<file path="config.mk">
export PLATFORM = ihp-sg13g2
export DESIGN_NAME = fetch_sequencer
export DESIGN_NICKNAME = d
export VERILOG_FILES = /design/src/rtl/fetch_pkg.sv /design/src/rtl/fetch_sat_counter.sv /design/src/rtl/fetch_sequencer.sv
export SDC_FILE = /design/constraint.sdc
export NUM_CORES = 1
export LEC_CHECK = 0
export ABC_AREA = 0
export BUFFER_PORTS_ARGS = -buffer_cell sg13g2_buf_2
export CAP_MARGIN = 20
export CORE_ASPECT_RATIO = 0.5
export CORE_MARGIN = 24
export CORE_UTILIZATION = 37
export CTS_BUF_LIST = sg13g2_buf_16
export CTS_CLUSTER_SIZE = 4
export DETAILED_ROUTE_END_ITERATION = 7
export PLACE_DENSITY = 0.6
export SETUP_SLACK_MARGIN = 0.2
export SLEW_MARGIN = 5
export SYNTH_ARGS = -nofsm -noshare
export SYNTH_HDL_FRONTEND = slang
export SYNTH_SLANG_ARGS = --single-unit
</file>
<file path="constraint.sdc">
create_clock -name clk -period 1.9 [get_ports clk]
set_clock_uncertainty 0.05 [all_clocks]
set_input_delay 0.095 -clock clk [delete_from_list [all_inputs] [get_ports clk]]
set_output_delay 0.095 -clock clk [all_outputs]
set_load 0.02 [all_outputs]
</file>
<file path="src/rtl/fetch_pkg.sv">
// Shared definitions for the instruction-fetch sequencer: FSM state
// encoding, PC increment and the default program ROM word-address width.
package fetch_pkg;

  typedef enum logic [1:0] {
    IDLE = 2'd0,
    RUN  = 2'd1,
    HALT = 2'd2
  } fetch_state_t;

  localparam logic [31:0] PC_STEP = 32'd4;

  localparam int ROM_AW = 6;

endpackage

</file>
<file path="src/rtl/fetch_sat_counter.sv">
// Saturating up-counter used to tally delivered instructions.
// Only reset clears it; it sticks at all-ones once full.
module fetch_sat_counter #(
  parameter int CNT_W = 16
) (
  input  logic             clk,
  input  logic             rst_n,
  input  logic             inc,
  output logic [CNT_W-1:0] count
);

  localparam logic [CNT_W-1:0] ONE = CNT_W'(1);

  // Count up on each request, stopping at the all-ones value.
  always_ff @(posedge clk or negedge rst_n) begin
    if (!rst_n) begin
      count <= '0;
    end else if (inc && (count != '1)) begin
      count <= count + ONE;
    end
  end

endmodule

</file>
<file path="src/rtl/fetch_sequencer.sv">
// Instruction-fetch controller: owns the PC, addresses the program ROM,
// and registers the returned word into an instruction register for decode.
// Supports decode stall, branch redirect with squash, and halting once the
// PC walks past the last program word.
module fetch_sequencer #(
  parameter logic [31:0] RESET_PC   = 32'h0,
  parameter int          PROG_WORDS = 12,
  parameter int          ROM_AW     = 6,
  parameter int          CNT_W      = 16
) (
  input  logic              clk,
  input  logic              rst_n,
  input  logic              start,
  input  logic              stall,
  input  logic              branch_valid,
  input  logic [31:0]       branch_target,
  output logic [ROM_AW-1:0] rom_addr,
  input  logic [31:0]       rom_data,
  output logic [31:0]       ir,
  output logic [31:0]       ir_pc,
  output logic              ir_valid,
  output logic              busy,
  output logic              halted,
  output logic [CNT_W-1:0]  fetch_count
);

  import fetch_pkg::*;

  // Word-index limit compared against pc[31:2] so high addresses halt
  // instead of aliasing onto the small ROM.
  localparam logic [29:0] PROG_LIMIT = 30'(PROG_WORDS);

  fetch_state_t state, state_n;
  logic [31:0]  pc, pc_n;
  logic [31:0]  ir_n, ir_pc_n;
  logic         ir_valid_n;
  logic         count_inc;

  assign rom_addr = pc[ROM_AW+1:2];
  assign busy     = (state == RUN);
  assign halted   = (state == HALT);

  // State, PC and instruction register update.
  always_ff @(posedge clk or negedge rst_n) begin
    if (!rst_n) begin
      state    <= IDLE;
      pc       <= RESET_PC;
      ir       <= '0;
      ir_pc    <= '0;
      ir_valid <= 1'b0;
    end else begin
      state    <= state_n;
      pc       <= pc_n;
      ir       <= ir_n;
      ir_pc    <= ir_pc_n;
      ir_valid <= ir_valid_n;
    end
  end

  // Next-state logic; in RUN a branch beats a stall, and the end-of-program
  // check only happens on unstalled cycles.
  always_comb begin
    state_n    = state;
    pc_n       = pc;
    ir_n       = ir;
    ir_pc_n    = ir_pc;
    ir_valid_n = ir_valid;
    count_inc  = 1'b0;
    unique case (state)
      IDLE: begin
        ir_valid_n = 1'b0;
        if (start) begin
          state_n = RUN;
          pc_n    = RESET_PC;
        end
      end
      RUN: begin
        if (branch_valid) begin
          pc_n       = branch_target & ~32'h3;
          ir_valid_n = 1'b0;
        end else if (stall) begin
          pc_n = pc;
        end else if (pc[31:2] >= PROG_LIMIT) begin
          state_n    = HALT;
          ir_valid_n = 1'b0;
        end else begin
          ir_n       = rom_data;
          ir_pc_n    = pc;
          ir_valid_n = 1'b1;
          pc_n       = pc + PC_STEP;
          count_inc  = 1'b1;
        end
      end
      HALT: begin
        ir_valid_n = 1'b0;
        if (start) begin
          state_n = RUN;
          pc_n    = RESET_PC;
        end
      end
      default: begin
        state_n    = IDLE;
        ir_valid_n = 1'b0;
      end
    endcase
  end

  fetch_sat_counter #(
    .CNT_W(CNT_W)
  ) u_count (
    .clk  (clk),
    .rst_n(rst_n),
    .inc  (count_inc),
    .count(fetch_count)
  );

endmodule

</file>
# == Word-level counts from Yosys, hierarchy flattened ==
# Index checks and enable logic that the tools add are counted.
# word_totals
ff_bits,115
in_bits,69
output_inout_bits,89
wordCells,45
# classes
add_sub_neg,2
order_cmp,1
n_eq_ne,9
mux,17
bitwise,3
n_reduce_logical,7
# op_table
cell,count
two-way mux 32 bit,4
one-hot mux 32 bit (2 select lines),1
"adder 32 x 3 -> 32 bit, second input constant",1
"greater-or-equal comparator 30 x 4 -> 1 bit, second input constant",1
"adder 16 x 1 -> 16 bit, second input constant",1
"inequality test 16 bit, second input constant",1
AND reduction 4 bit,3
two-way mux 2 bit,4
two-way mux 1 bit,7
"inequality test 3 bit, second input constant",2
"inequality test 2 x 1 -> 1 bit, second input constant",2
"inequality test 2 bit, second input constant",2
one-hot mux 2 bit (2 select lines),1
NOT 1 bit,3
"== test 2 x 1 -> 1 bit, second input constant",1
"== test 2 bit, second input constant",1
zero test 2 bit,1
nonzero test 2 bit,1
OR reduction 2 bit,1
logical AND 1 bit,1

# == Logic depth before layout (Yosys ltp) ==
# Gate-level depths: netlist of the first run.
# depth
ltp_word,6
ltp_mapped,8
depth_no_buf,5

# == By module ==
# From an unflattened synthesis of the first run, not the netlist that was laid out.
# hier_totals
hier_cells,393
hier_area_um2,8545.3
# modules_own_cells
module,instances,cells_each,area_per_inst_um2,seq_area_each_um2
fetch_sequencer,1,325,7224.4,4653.9
fetch_sat_counter,1,68,1320.8,783.8

# == Least setup slack after synthesis of the first run ==
# Ideal clock, no wire load.
# synth_path
path_type,register -> register
start,reg pc[8]
end,reg ir[13]
setup_time_ps,122
t_arrival_ps,1089
required_time_ps,1728
setup_slack_ps,639
stages_incl_launch_ff,8
path_buffers,3
period_less_slack_ps,1261
path_cell_list,dfrbpq_1 -> or4_1 -> nor4_2 -> and4_1 -> buf_2 -> buf_8 -> buf_8 -> mux2_1
# synth_via
elab_chain_len,3
# synth_rtl
element,line,source
from (decl),fetch_sequencer.sv:34,"logic [31:0] pc, pc_n;"
from (signal assigned),fetch_sequencer.sv:53,pc <= pc_n;
greater-or-equal comparator 30 x 4 -> 1 bit,fetch_sequencer.sv:83,end else if (pc[31:2] >= PROG_LIMIT) begin
NOT 1 bit (no line),--,
AND reduction 4 bit (no line),--,
to (signal assigned),fetch_sequencer.sv:54,ir <= ir_n;
to (decl),fetch_sequencer.sv:19,"output logic [31:0] ir,"
# No other way between the ends.
# A chain may end at the register's enable or synchronous reset.

# == Worst setup path after layout of the first run ==
# layout_path
start,reg pc[8]
end,reg u_count.count[8]
# layout_via
elab_chain_len,6
# layout_rtl
element,line,source
greater-or-equal comparator 30 x 4 -> 1 bit,fetch_sequencer.sv:83,
two-way mux 1 bit,fetch_sequencer.sv:83,
two-way mux 1 bit,fetch_sequencer.sv:81,end else if (stall) begin
two-way mux 1 bit,fetch_sequencer.sv:78,if (branch_valid) begin
two-way mux 1 bit,fetch_sequencer.sv:69,unique case (state)
logical AND 1 bit,fetch_sat_counter.sv:18,end else if (inc && (count != '1)) begin
to (signal assigned),fetch_sat_counter.sv:19,count <= count + ONE;
to (decl),fetch_sat_counter.sv:9,output logic [CNT_W-1:0] count
# No other way between the ends.

==> reports/metrics.cfg, run 1 <==
[timing]
max_freq_mhz=638
drv_fanout=1
grt_setup_unrepaired=no
finalHoldViolCount=0
fin_setup_tns_ps=0
maxSlewHeadroom_pct=85.2
finalMaxSlewViolations=0
min_period_ps=1570
tightestPinTransition_ps=372
setup_viol=0
finalCritPeriodShare_pct=82.5

[run_status]
failed_checks=max-fanout violations
status=finished with violations

[worst_setup_path]
cp_cell_sequence=or4_1, nor4_2, nand4_1, buf_1, nor4_1, xor2_1
worstPathBufferInverterCount=1
rr_endpoint=u_count.count[8]
crit_path_end_kind=flip-flop
path_max_fanout=8
cp.depth=6
cpMaxStageDelayCell=nand4_1
cp-endpoint=u_count.count[8]
rrSetupSlack_ps=330
critPathRequiredTime_ps=1940
cp-start-kind=flip-flop
arrival_ps=1600
cp_top_family=simple AND/OR/NAND/NOR gates
startpoint=pc[8]
ff2ff_path_depth=6
rr_startpoint=pc[8]
critPathKind=reg -> reg
cpPeakStageDelay_ps=240

[yosys]
syn_area_mm2=0.00828
avgSynthCellArea_um2=23.0
synth-warning-count=1
ys_types=31
ys_seq_area_share_pct=65.7
synth_ff_type=dfrbpq_1
ys_seq_elements=111
synth_cells=360

[routing]
vias=3226
drc=0
drt_iter0_markers=132
ant_nets=0
routed_via_density=5.70
detail_route.wirelength_mm=17.4
drt_pre_antenna_iters=4
wl_per_cell_um=30.8

[clocking]
clk_latency_ps=210
cts.sinks=111
clk_pin_slew_ps=30
htreeDepth=4
cts_tree=built
clockRootBuffer=buf_16
cts_resized=0
cts_buffers=17
cts_buffer_depth=2

[floorplanning]
die_h_um=154
fp.coreArea_mm2=0.0216
taps=0
die-area_mm2=0.0399
io_pins=158
rows=27
die_w_um=260
initial_core_util_pct=38.4

[layout]
area_growth_pct=30.0
diodes=0
drive_gt1_share_pct=32.2
finish.instance_area_mm2=0.0108
nFillCells=1190
multiInputGateArea_mm2=0.00241
num-nets-final=636
seqCellArea_mm2=0.00544

[grt]
antenna_found_initial=0
grt_usage_pct=5.68
grt_pass1_vias=3480
grt_max_degree=17
grt_pass1_wl_mm=25.5
grt_overflow=0

[placed_design]
portBuffers=153
placed_cell_area_mm2=0.00968
hpwl_mm=13.9
place.gp.congestion=0.490

[run]
max-cap-violations=0

[min_path]
hold_path_class=in -> reg

[pwr]
ir_worst_vdd_mv=10.8
power.density_mw_per_mm2=601
p_leak_uw=0.752

[layout make-up]
type	instances	area share (%)
clock buffer	17	7.16
clock inverter	1	0.0506
inverter	25	1.26
multi-input combinational	198	22.3
sequential	111	50.5
tie	2	0.135
timing repair buffer	212	18.5
[state kept, by name, indices dropped and copies added, names as in the netlist]
signal,cells
ir,32
ir_pc,30
ir_valid,1
pc,30
state,2
u_count.count,16
[worst reg2reg max path: cells and delay by family (launching register included)]
family,cells,stage delay (ps)
and+or+nand+nor,4,850
buffers and inverters,1,230
DFF,1,170
xor gates and xnor gates,1,140
[cell families (layout without fill, tap and decap cells)]
kind of cell,after synthesis,count (layout),synth area share [%]
mux,37,37,8.11
simple gates,109,109,13.4
xor+xnor,11,11,1.93
flops,111,111,65.7
other cells,1,2,0.0877
buf+inv,50,255,5.17
compound gates,41,41,5.58
[cell usage in the layout (no fill, tap or decap), types with 2 or more instances in the layout]
cell type	instances
a21o_1	14
a21oi_1	2
a22oi_1	19
and2_1	44
and3_1	2
and4_1	6
buf_1	37
buf_16	17
buf_2	156
dfrbpq_1	111
dlygate4sd3_1	19
inv_1	26
mux2_1	37
nand2_1	11
nand2b_1	3
nand3_1	4
nand4_1	4
nor2_1	6
nor3_1	4
nor3_2	4
nor4_1	13
nor4_2	3
o21ai_1	5
or4_1	2
tielo	2
xnor2_1	3
xor2_1	8
[layer usage]
metal,wire (um),part of all wire [%],vias to the layer above,GRT usage [%]
Metal5,0,0,-,0
Metal4,89,0.51,0,0
Metal3,6460,37,22,7.90
Metal2,10900,62,1475,15.7
Metal1,-,-,1729,-
[worst min-delay path by stage]
stage                            start         to  slack, ps  cells after the start
final                     rom_data[28]     ir[28]         20                      2
after global routing       rom_data[0]      ir[0]        0.6                      2
after CTS                  rom_data[6]      ir[6]        0.1                      2
after detailed placement     ir_pc[12]  ir_pc[12]        210                      1
after global placement       ir_pc[26]  ir_pc[26]        210                      1
after floorplan           branch_valid   ir_valid        100                      1
[where the power goes]
group | switching [uW] | internal (uW) | total, uW
clock network | 634 | 1290 | 1930
logic | 407 | 343 | 750
registers | 143 | 3650 | 3790
total | 1180 | 5280 | 6470
[cells in the mapped netlist, drive strengths merged (2+ instances only)]
| cell | number | area share, % |
|---|---|---|
| a21oi | 3 | 0.39 |
| or4 | 2 | 0.35 |
| nand4 | 4 | 0.53 |
| nand2b | 4 | 0.50 |
| xor2 | 8 | 1.4 |
| a22oi | 19 | 2.5 |
| buf | 25 | 3.5 |
| mux2 | 37 | 8.1 |
| and4 | 6 | 1.1 |
| xnor2 | 3 | 0.53 |
| inv | 25 | 1.6 |
| o21ai | 5 | 0.55 |
| nor3 | 8 | 1.2 |
| a21o | 14 | 2.1 |
| and2 | 44 | 4.8 |
| nand2 | 11 | 0.96 |
| dfrbpq | 111 | 66 |
| nand3 | 4 | 0.44 |
| nor2 | 6 | 0.53 |
| and3 | 2 | 0.31 |
| nor4 | 16 | 2.5 |
[per-stage QoR]
stage | setup WS [ps] | power, uW | utilization, % | std cells | hold slack (ps)
finish | 333 | 6470 | 49.9 | 566 | 20.6
global route | 207 | 6710 | 49.9 | 566 | 0.638
CTS | 318 | 6510 | 48.9 | 552 | 0.111
detailed placement | 313 | 4550 | 44.9 | 529 | 214
global placement | 333 | 4540 | 44.9 | 529 | 212
floorplan | 639 | 4280 | - | 361 | 104
[timing repair]
action	in CTS	in global routing
hold endpoints to repair	5	14
hold buffers	5	14
setup buffers	0	0
Note: power is estimated with default switching activity, not from simulation.
==> run 2: changes to the inputs <==
--- a/config.mk
+++ b/config.mk
@@ -5,7 +5,7 @@
 export SDC_FILE = /design/constraint.sdc
 export NUM_CORES = 1
 export LEC_CHECK = 0
-export ABC_AREA = 0
+export ABC_AREA = 1
 export BUFFER_PORTS_ARGS = -buffer_cell sg13g2_buf_2
 export CAP_MARGIN = 20
 export CORE_ASPECT_RATIO = 0.5
==> constraint.sdc (replaced) <==
create_clock -name clk -period 1.5 [get_ports clk]
set_clock_uncertainty 0.05 [all_clocks]
set_input_delay 0.075 -clock clk [delete_from_list [all_inputs] [get_ports clk]]
set_output_delay 0.075 -clock clk [all_outputs]
set_load 0.02 [all_outputs]
==> run 2 against run 1 <==
- the flow still finishes with violations (max-fanout violations)
- sequential power grew 26%
- sequential share of layout area shrank 7.8 points
- setup slack lost 200 ps
- count of clock-buffer cells in the layout is the same
- utilization grew 8.8 points
- non-clock buffer count grew 84
- synthesized cell count grew 17%
- routed wire length grew 8.3%
- combinational power grew 61%
- critical path type unchanged
==> reports/metrics.cfg, run 2 <==
[min_path]
hold_path_class=in -> reg

[yosys]
synthTopCellsByArea=dfrbpq_1 65%, mux2_1 7.1%, nand2_1 5.8%
yosysTopAreaCell=dfrbpq_1
synth_cells=421  ; +17%
ys_seq_area_share_pct=64.7  ; -1.0 points
avgSynthCellArea_um2=20.0  ; -13%
yosysMostFrequentCell=dfrbpq_1
syn_area_mm2=0.00841  ; +1.6%
ys_types=25  ; -19%
ys_seq_elements=111  ; unchanged
synth_ff_type=dfrbpq_1
synth-warning-count=1  ; unchanged
ys_top_cells_by_count=111 x dfrbpq_1, 67 x nand2_1, 40 x inv_1
synth_top_cell_area_share_pct=64.7  ; -1.0 points

[clocking]
cts_buffer_depth=2  ; unchanged
clk_latency_ps=210  ; about the same
clockRootBuffer=buf_16
htreeDepth=4  ; unchanged
clk_pin_slew_ps=30  ; about the same
cts_buffers=17  ; unchanged
cts.sinks=111  ; unchanged
cts_tree=built

[placed_design]
dp_slack_ps=61.5  ; -251 ps
place.gp.congestion=0.503  ; +2.7%
hpwl_mm=14.3  ; +2.6%
portBuffers=153  ; unchanged

[layout]
nFillCells=1114  ; -6.4%
largest_reg_flops=32  ; unchanged
final_cell_mix=162 x buf_2, 100 x dfrbpq_1, 57 x dlygate4sd3_1, 54 x buf_1, 50 x inv_1
multiInputGateArea_mm2=0.00270  ; +12%
num-nets-final=782  ; +23%
drive_gt1_share_pct=38.3  ; +6.1 points
regMostFlops=ir
reg.largest.list=ir x32, ir_pc x30, pc x30
diodes=0  ; unchanged
final_common_cell=buf_2
seqCellArea_mm2=0.00546  ; +0.37%
area_growth_pct=51.9

[timing]
max_freq_mhz=734  ; +15%
finalHoldViolCount=0  ; unchanged
finalCritPeriodShare_pct=90.8  ; +8.3 points
fin_setup_tns_ps=0  ; unchanged
setup_viol=0  ; unchanged
finalMaxSlewViolations=0  ; unchanged
drv_fanout=1  ; unchanged
min_period_ps=1360  ; -205 ps
fin_ws_ps=137  ; -195 ps
tightestPinTransition_ps=239  ; -132 ps
grt_setup_unrepaired=yes
maxSlewHeadroom_pct=90.5  ; +5.3 points

[worst_setup_path]
cpPeakStageDelay_ps=170  ; -70 ps
rr_endpoint=ir[7]
rr_startpoint=pc[25]
worstPathBufferInverterCount=4  ; +3
cp_top_family=simple AND/OR/NAND/NOR gates
startpoint=pc[25]
critPathRequiredTime_ps=1540  ; -400 ps
path_max_fanout=8  ; unchanged
critPathKind=reg -> reg
cp.depth=11  ; +5
ff2ff_path_depth=11  ; +5
cp-endpoint=ir[7]
rrSetupSlack_ps=140  ; -200 ps
cp_cell_sequence=inv_1, nand2_1, nor3_2, nand2_1, nor2_2, nand2_2, nor2_2, buf_2, buf_8, buf_16, mux2_1
cp-start-kind=flip-flop
arrival_ps=1410  ; -190 ps
crit_path_end_kind=flip-flop
cpMaxStageDelayCell=dfrbpq_1

[routing]
wl_per_cell_um=26.0  ; -16%
wirelength_metal2_mm=11.9  ; +9.4%
routed_via_density=5.06  ; -11%
wl_metal3_mm=6.81  ; +5.3%
drc=0  ; unchanged
ant_nets=0  ; unchanged
drt_pre_antenna_iters=4  ; unchanged
wl_metal4_um=172  ; +93%
drt_iter0_markers=158  ; +20%
detail_route.wirelength_mm=18.9  ; +8.3%
vias=3674  ; +14%

[grt]
antenna_found_initial=0  ; unchanged
grt_pass1_vias=4063  ; +17%
grt_pass1_wl_mm=28.4  ; +12%
grt_usage_pct=6.15  ; +0.47 points
grt_overflow=0  ; unchanged
grt_max_degree=17  ; unchanged

[floorplanning]
die_h_um=155  ; +0.53%
rows=27  ; unchanged
initial_core_util_pct=38.7  ; +0.25 points
io_pins=158  ; unchanged
fp.coreArea_mm2=0.0218  ; +0.91%
taps=0  ; unchanged
die_w_um=261  ; +0.63%
die-area_mm2=0.0404  ; +1.2%

[run_status]
status=finished with violations
failed_checks=max-fanout violations

[pwr]
ir_worst_vdd_mv=7.80  ; -28%
power.density_mw_per_mm2=665  ; +11%
p_leak_uw=0.679  ; -9.8%

[run]
max-cap-violations=0  ; unchanged

-- run 2: cell types whose count changed in the layout (fill, tap and decap cells not counted), sizes merged, moves of 16 or more --
| cell | previous run | this run |
|---|---|---|
| nand3 | 4 | 20 |
| o21ai | 5 | 34 |
| nor2b | 1 | 31 |
| a22oi | 19 | 3 |
| nand2 | 11 | 80 |
| inv | 26 | 55 |
| and2 | 44 | 0 |
| dlygate4sd3 | 19 | 57 |
| buf | 210 | 256 |
-- run 2: cells by family (layout without fill, tap and decap cells) --
group | Yosys count | count (layout) | share of synthesized area [%]
and+or+nand+nor | 156 | 156 | 15.8
DFF | 111 | 111 | 64.7
buffers and inverters | 64 | 368 | 5.29
AOI/OAI and AO/OA | 42 | 42 | 4.64
muxes | 33 | 33 | 7.12
xor gates and xnor gates | 14 | 14 | 2.42
other | 1 | 2 | 0.0863
-- run 2: worst min path at each step --
stage | slack [ps] | cells past startpoint | start | to
after global routing | 7 | 3 | branch_target[9] | pc[9]
final | 9 | 3 | branch_target[9] | pc[9]
after detailed placement | 190 | 3 | branch_target[27] | pc[27]
after CTS | 1 | 2 | rom_data[30] | ir[30]
after global placement | 190 | 3 | branch_target[19] | pc[19]
after floorplan | 120 | 0 | rst_n | ir[0]
-- run 2: power breakdown --
part           switching (uW)  internal [uW]  total, uW
clock network             852           1670       2520
logic                     662            543       1210
registers                 138           4630       4770
total                    1650           6840       8500
-- run 2: final cells by class --
| class | count | area share, % |
|---|---|---|
| flip-flops and latches | 111 | 42.7 |
| repair buffers | 296 | 27.5 |
| multi-input cells | 245 | 21.2 |
| clock buffers | 17 | 6.04 |
| inverters | 40 | 1.83 |
| clock inverters | 15 | 0.639 |
| tie cells | 2 | 0.114 |
-- run 2: per-stage QoR --
step                utilization, %  cell area (um^2)  hold slack, ps  cells  power (uW)
floorplan                        -              8440             122    422        5370
global placement              46.7             10200             190    616        5800
detailed placement            46.7             10200             192    616        5810
CTS                           56.6             12300           0.976    715        8530
global route                  58.7             12800            7.37    726        8830
finish                        58.7             12800            9.38    726        8500
-- run 2: routing by layer --
| layer | vias to the layer above | GRT usage [%] | share of wire (%) |
|---|---|---|---|
| Metal5 | - | 0 | 0 |
| Metal4 | 0 | 0 | 0.91 |
| Metal3 | 24 | 8.51 | 36 |
| Metal2 | 1615 | 17.1 | 63 |
| Metal1 | 2035 | - | - |
-- run 2: repair_timing --
action                                 4_1_cts  5_1_grt
setup buffers                               10       11
hold buffers                                57        0
setup endpoints to repair                   87       89
pin swaps                                    9       13
endpoints found under the hold margin       57        0
gates resized for setup                     42       56
-- run 2: worst reg2reg max path, delay by kind of cell, from the launching register on --
family | cells | stage delay, ps
flops | 1 | 170
mux | 1 | 150
buf+inv | 4 | 310
simple gates | 6 | 550
==> run 3: changes to the inputs <==
--- a/config.mk
+++ b/config.mk
@@ -6,12 +6,11 @@
 export NUM_CORES = 1
 export LEC_CHECK = 0
 export ABC_AREA = 1
-export BUFFER_PORTS_ARGS = -buffer_cell sg13g2_buf_2
+export BUFFER_PORTS_ARGS = -buffer_cell sg13g2_buf_4
 export CAP_MARGIN = 20
-export CORE_ASPECT_RATIO = 0.5
+export CORE_ASPECT_RATIO = 1.1
 export CORE_MARGIN = 24
 export CORE_UTILIZATION = 37
-export CTS_BUF_LIST = sg13g2_buf_16
 export CTS_CLUSTER_SIZE = 4
 export DETAILED_ROUTE_END_ITERATION = 7
 export PLACE_DENSITY = 0.6
==> run 3 against run 2 <==
- the run still ends with max-fanout violations unresolved
- sequential share of layout area decreased by 3.1 points
- maximum frequency grew 0.34%
- via count grew 1.9%
- register-to-register slack hardly changed
- clock power increased by 2%
- routed wire length rose by 2.7%
- setup slack better by 4.6 ps
- critical path type unchanged
- largest cell class unchanged
- largest power group unchanged
==> reports/metrics.cfg, run 3 (synthesized netlist as in run 2, its figures left out) <==
[run_status]
status=finished with violations
failed_checks=max-fanout violations

[timing]
finalHoldViolCount=0  ; unchanged
max_freq_mhz=736  ; +0.34%
maxSlewHeadroom_pct=90.3  ; -0.11 points
grt_setup_unrepaired=yes
drv_fanout=1  ; unchanged
setup_viol=0  ; unchanged
min_period_ps=1360  ; -4.58 ps
tightestPinTransition_ps=242  ; +2.80 ps
fin_setup_tns_ps=0  ; unchanged
finalCritPeriodShare_pct=90.5  ; -0.31 points
fin_ws_ps=142  ; +4.58 ps
finalMaxSlewViolations=0  ; unchanged

[worst_setup_path]
critPathRequiredTime_ps=1610  ; +70 ps
path_max_fanout=2  ; -6
rr_startpoint=pc[8]
rr_endpoint=pc[8]
arrival_ps=1470  ; +60 ps
cp-start-kind=flip-flop
ff2ff_path_depth=16  ; +5
rrSetupSlack_ps=140  ; about the same
critPathKind=reg -> reg
crit_path_end_kind=flip-flop

[floorplanning]
fp.coreArea_mm2=0.0222  ; +2.3%
die-area_mm2=0.0395  ; -2.1%
rows=41  ; +52%
taps=0  ; unchanged
initial_core_util_pct=37.8  ; -0.85 points
io_pins=158  ; unchanged
die_w_um=192  ; -27%
die_h_um=206  ; +33%

[routing]
routed_via_density=5.02  ; -0.83%
ant_nets=0  ; unchanged
wl_metal4_um=98  ; -43%
wirelength_metal2_mm=10.8  ; -9.0%
vias=3744  ; +1.9%
drc=0  ; unchanged
drt_pre_antenna_iters=4  ; unchanged
detail_route.wirelength_mm=19.4  ; +2.7%
wl_metal3_mm=8.47  ; +24%
wl_per_cell_um=26.0  ; about the same
drt_iter0_markers=146  ; -7.6%

[clocking]
clk_pin_slew_ps=30  ; about the same
clk_latency_ps=300  ; +90 ps
cts_buffer_depth=2  ; unchanged
cts.sinks=111  ; unchanged
cts_buffers=17  ; unchanged
htreeDepth=4  ; unchanged
clockRootBuffer=buf_8
cts_tree=built

[placed_design]
dp_slack_ps=44.8  ; -16.7 ps
place_inst=605  ; -1.8%
portBuffers=153  ; unchanged
hpwl_mm=14.5  ; +1.5%
place.gp.congestion=0.539  ; +7.2%

[grt]
antenna_found_initial=0  ; unchanged
grt_max_degree=17  ; unchanged
grt_pass1_vias=4113  ; +1.2%
grt_usage_pct=6.65  ; +0.50 points
grt_pass1_wl_mm=29.3  ; +3.0%
grt_overflow=0  ; unchanged

[layout]
final_common_cell=buf_4
regMostFlops=ir
drive_gt1_share_pct=35.9  ; -2.4 points
reg.largest.list=ir x32, ir_pc x30, pc x30
fin_util_pct=61.9  ; +3.2 points
num-nets-final=802  ; +2.6%
final_cell_mix=154 x buf_4, 102 x dfrbpq_1, 78 x buf_1, 66 x dlygate4sd3_1, 49 x nand2_1
fin_cells=746  ; +2.8%
largest_reg_flops=32  ; unchanged
area_growth_pct=63.7
diodes=0  ; unchanged

[min_path]
hold_path_class=in -> async

[pwr]
ir_worst_vdd_mv=7.63  ; -2.2%
seqPwrFrac_pct=55.0  ; -1.2 points
combPwrFrac_pct=15.4  ; +1.2 points
switchingPower_uw=1680  ; +1.6%
switching_share_pct=19.4  ; -0.041 points
power.density_mw_per_mm2=629  ; -5.5%
p_total_uw=8650  ; +1.8%
clkPwrFrac_pct=29.6  ; about the same
p_int_uw=6970  ; +1.9%
p_leak_uw=0.671  ; -1.2%

[run]
max-cap-violations=0  ; unchanged

==> run 3: changes by cell type in the layout (fill, tap and decap cells not counted), moves of 17 or more <==
cell	previous run	this run
buf_1	54	78
inv_1	50	33
buf_2	162	12
buf_4	0	154
==> run 3: metal layers <==
metal	vias to the layer above	global-route usage, %	part of all wire [%]
Metal5	-	0	0
Metal2	1638	16.6	56
Metal3	29	10.6	44
Metal4	0	0	0.51
Metal1	2077	-	-
==> run 3: cell type report <==
class,count,area (um^2)
repair buffers,316,4550
inverters,40,243
multi-input cells,245,2640
tie cells,2,14.5
clock buffers,31,851
flip-flops and latches,111,5450
fillers,1084,8480
clock inverters,1,5.44
==> run 3: worst max-delay path: stages, from the launching register on <==
cell and delay, ps:
dfrbpq_1 180, inv_2 30, buf_1 60, buf_1 60
buf_1 60, buf_1 60, buf_1 60, buf_1 60
buf_1 60, buf_1 60, buf_1 60, buf_1 70
buf_1 70, buf_1 60, buf_1 60, buf_1 60
o21ai_1 90
==> run 3: power groups by stage <==
stage          Clock (uW)  Sequential (uW)  Combinational, uW
5_1_grt              2720             4790               1480
3_3_place_gp            0             4780               1070
6_report             2560             4760               1330
4_1_cts              2620             4760               1300
3_5_place_dp            0             4790               1090
2_1_floorplan           0             4790                588
==> run 3: repair_timing <==
item / 4_1_cts / 5_1_grt
gates resized for setup: 29 / 56
endpoints found under the hold margin: 65 / 0
endpoints found under the setup margin: 85 / 94
pin swaps: 14 / 16
setup buffers: 22 / 21
gates cloned: 0 / 0
hold buffers: 66 / 0
==> run 3: per-stage QoR <==
stage | cell area, um^2 | hold slack (ps)
floorplan | 8440 | 122
global placement | 10900 | 193
detailed placement | 10900 | 192
CTS | 13200 | 39.3
global route | 13800 | 37.5
finish | 13800 | 51.3
==> run 3: worst max path at each step <==
stage | cells past startpoint | end | slack (ps) | start
2_1_floorplan | 10 | u_count.count[9] | 140 | u_count.count[5]
3_3_place_gp | 9 | u_count.count[0] | 90 | u_count.count[5]
3_5_place_dp | 10 | ir[1] | 40 | pc[11]
4_1_cts | 10 | ir[17] | 180 | pc[8]
5_1_grt | 16 | pc[8] | 40 | pc[8]
6_report | 16 | pc[8] | 140 | pc[8]
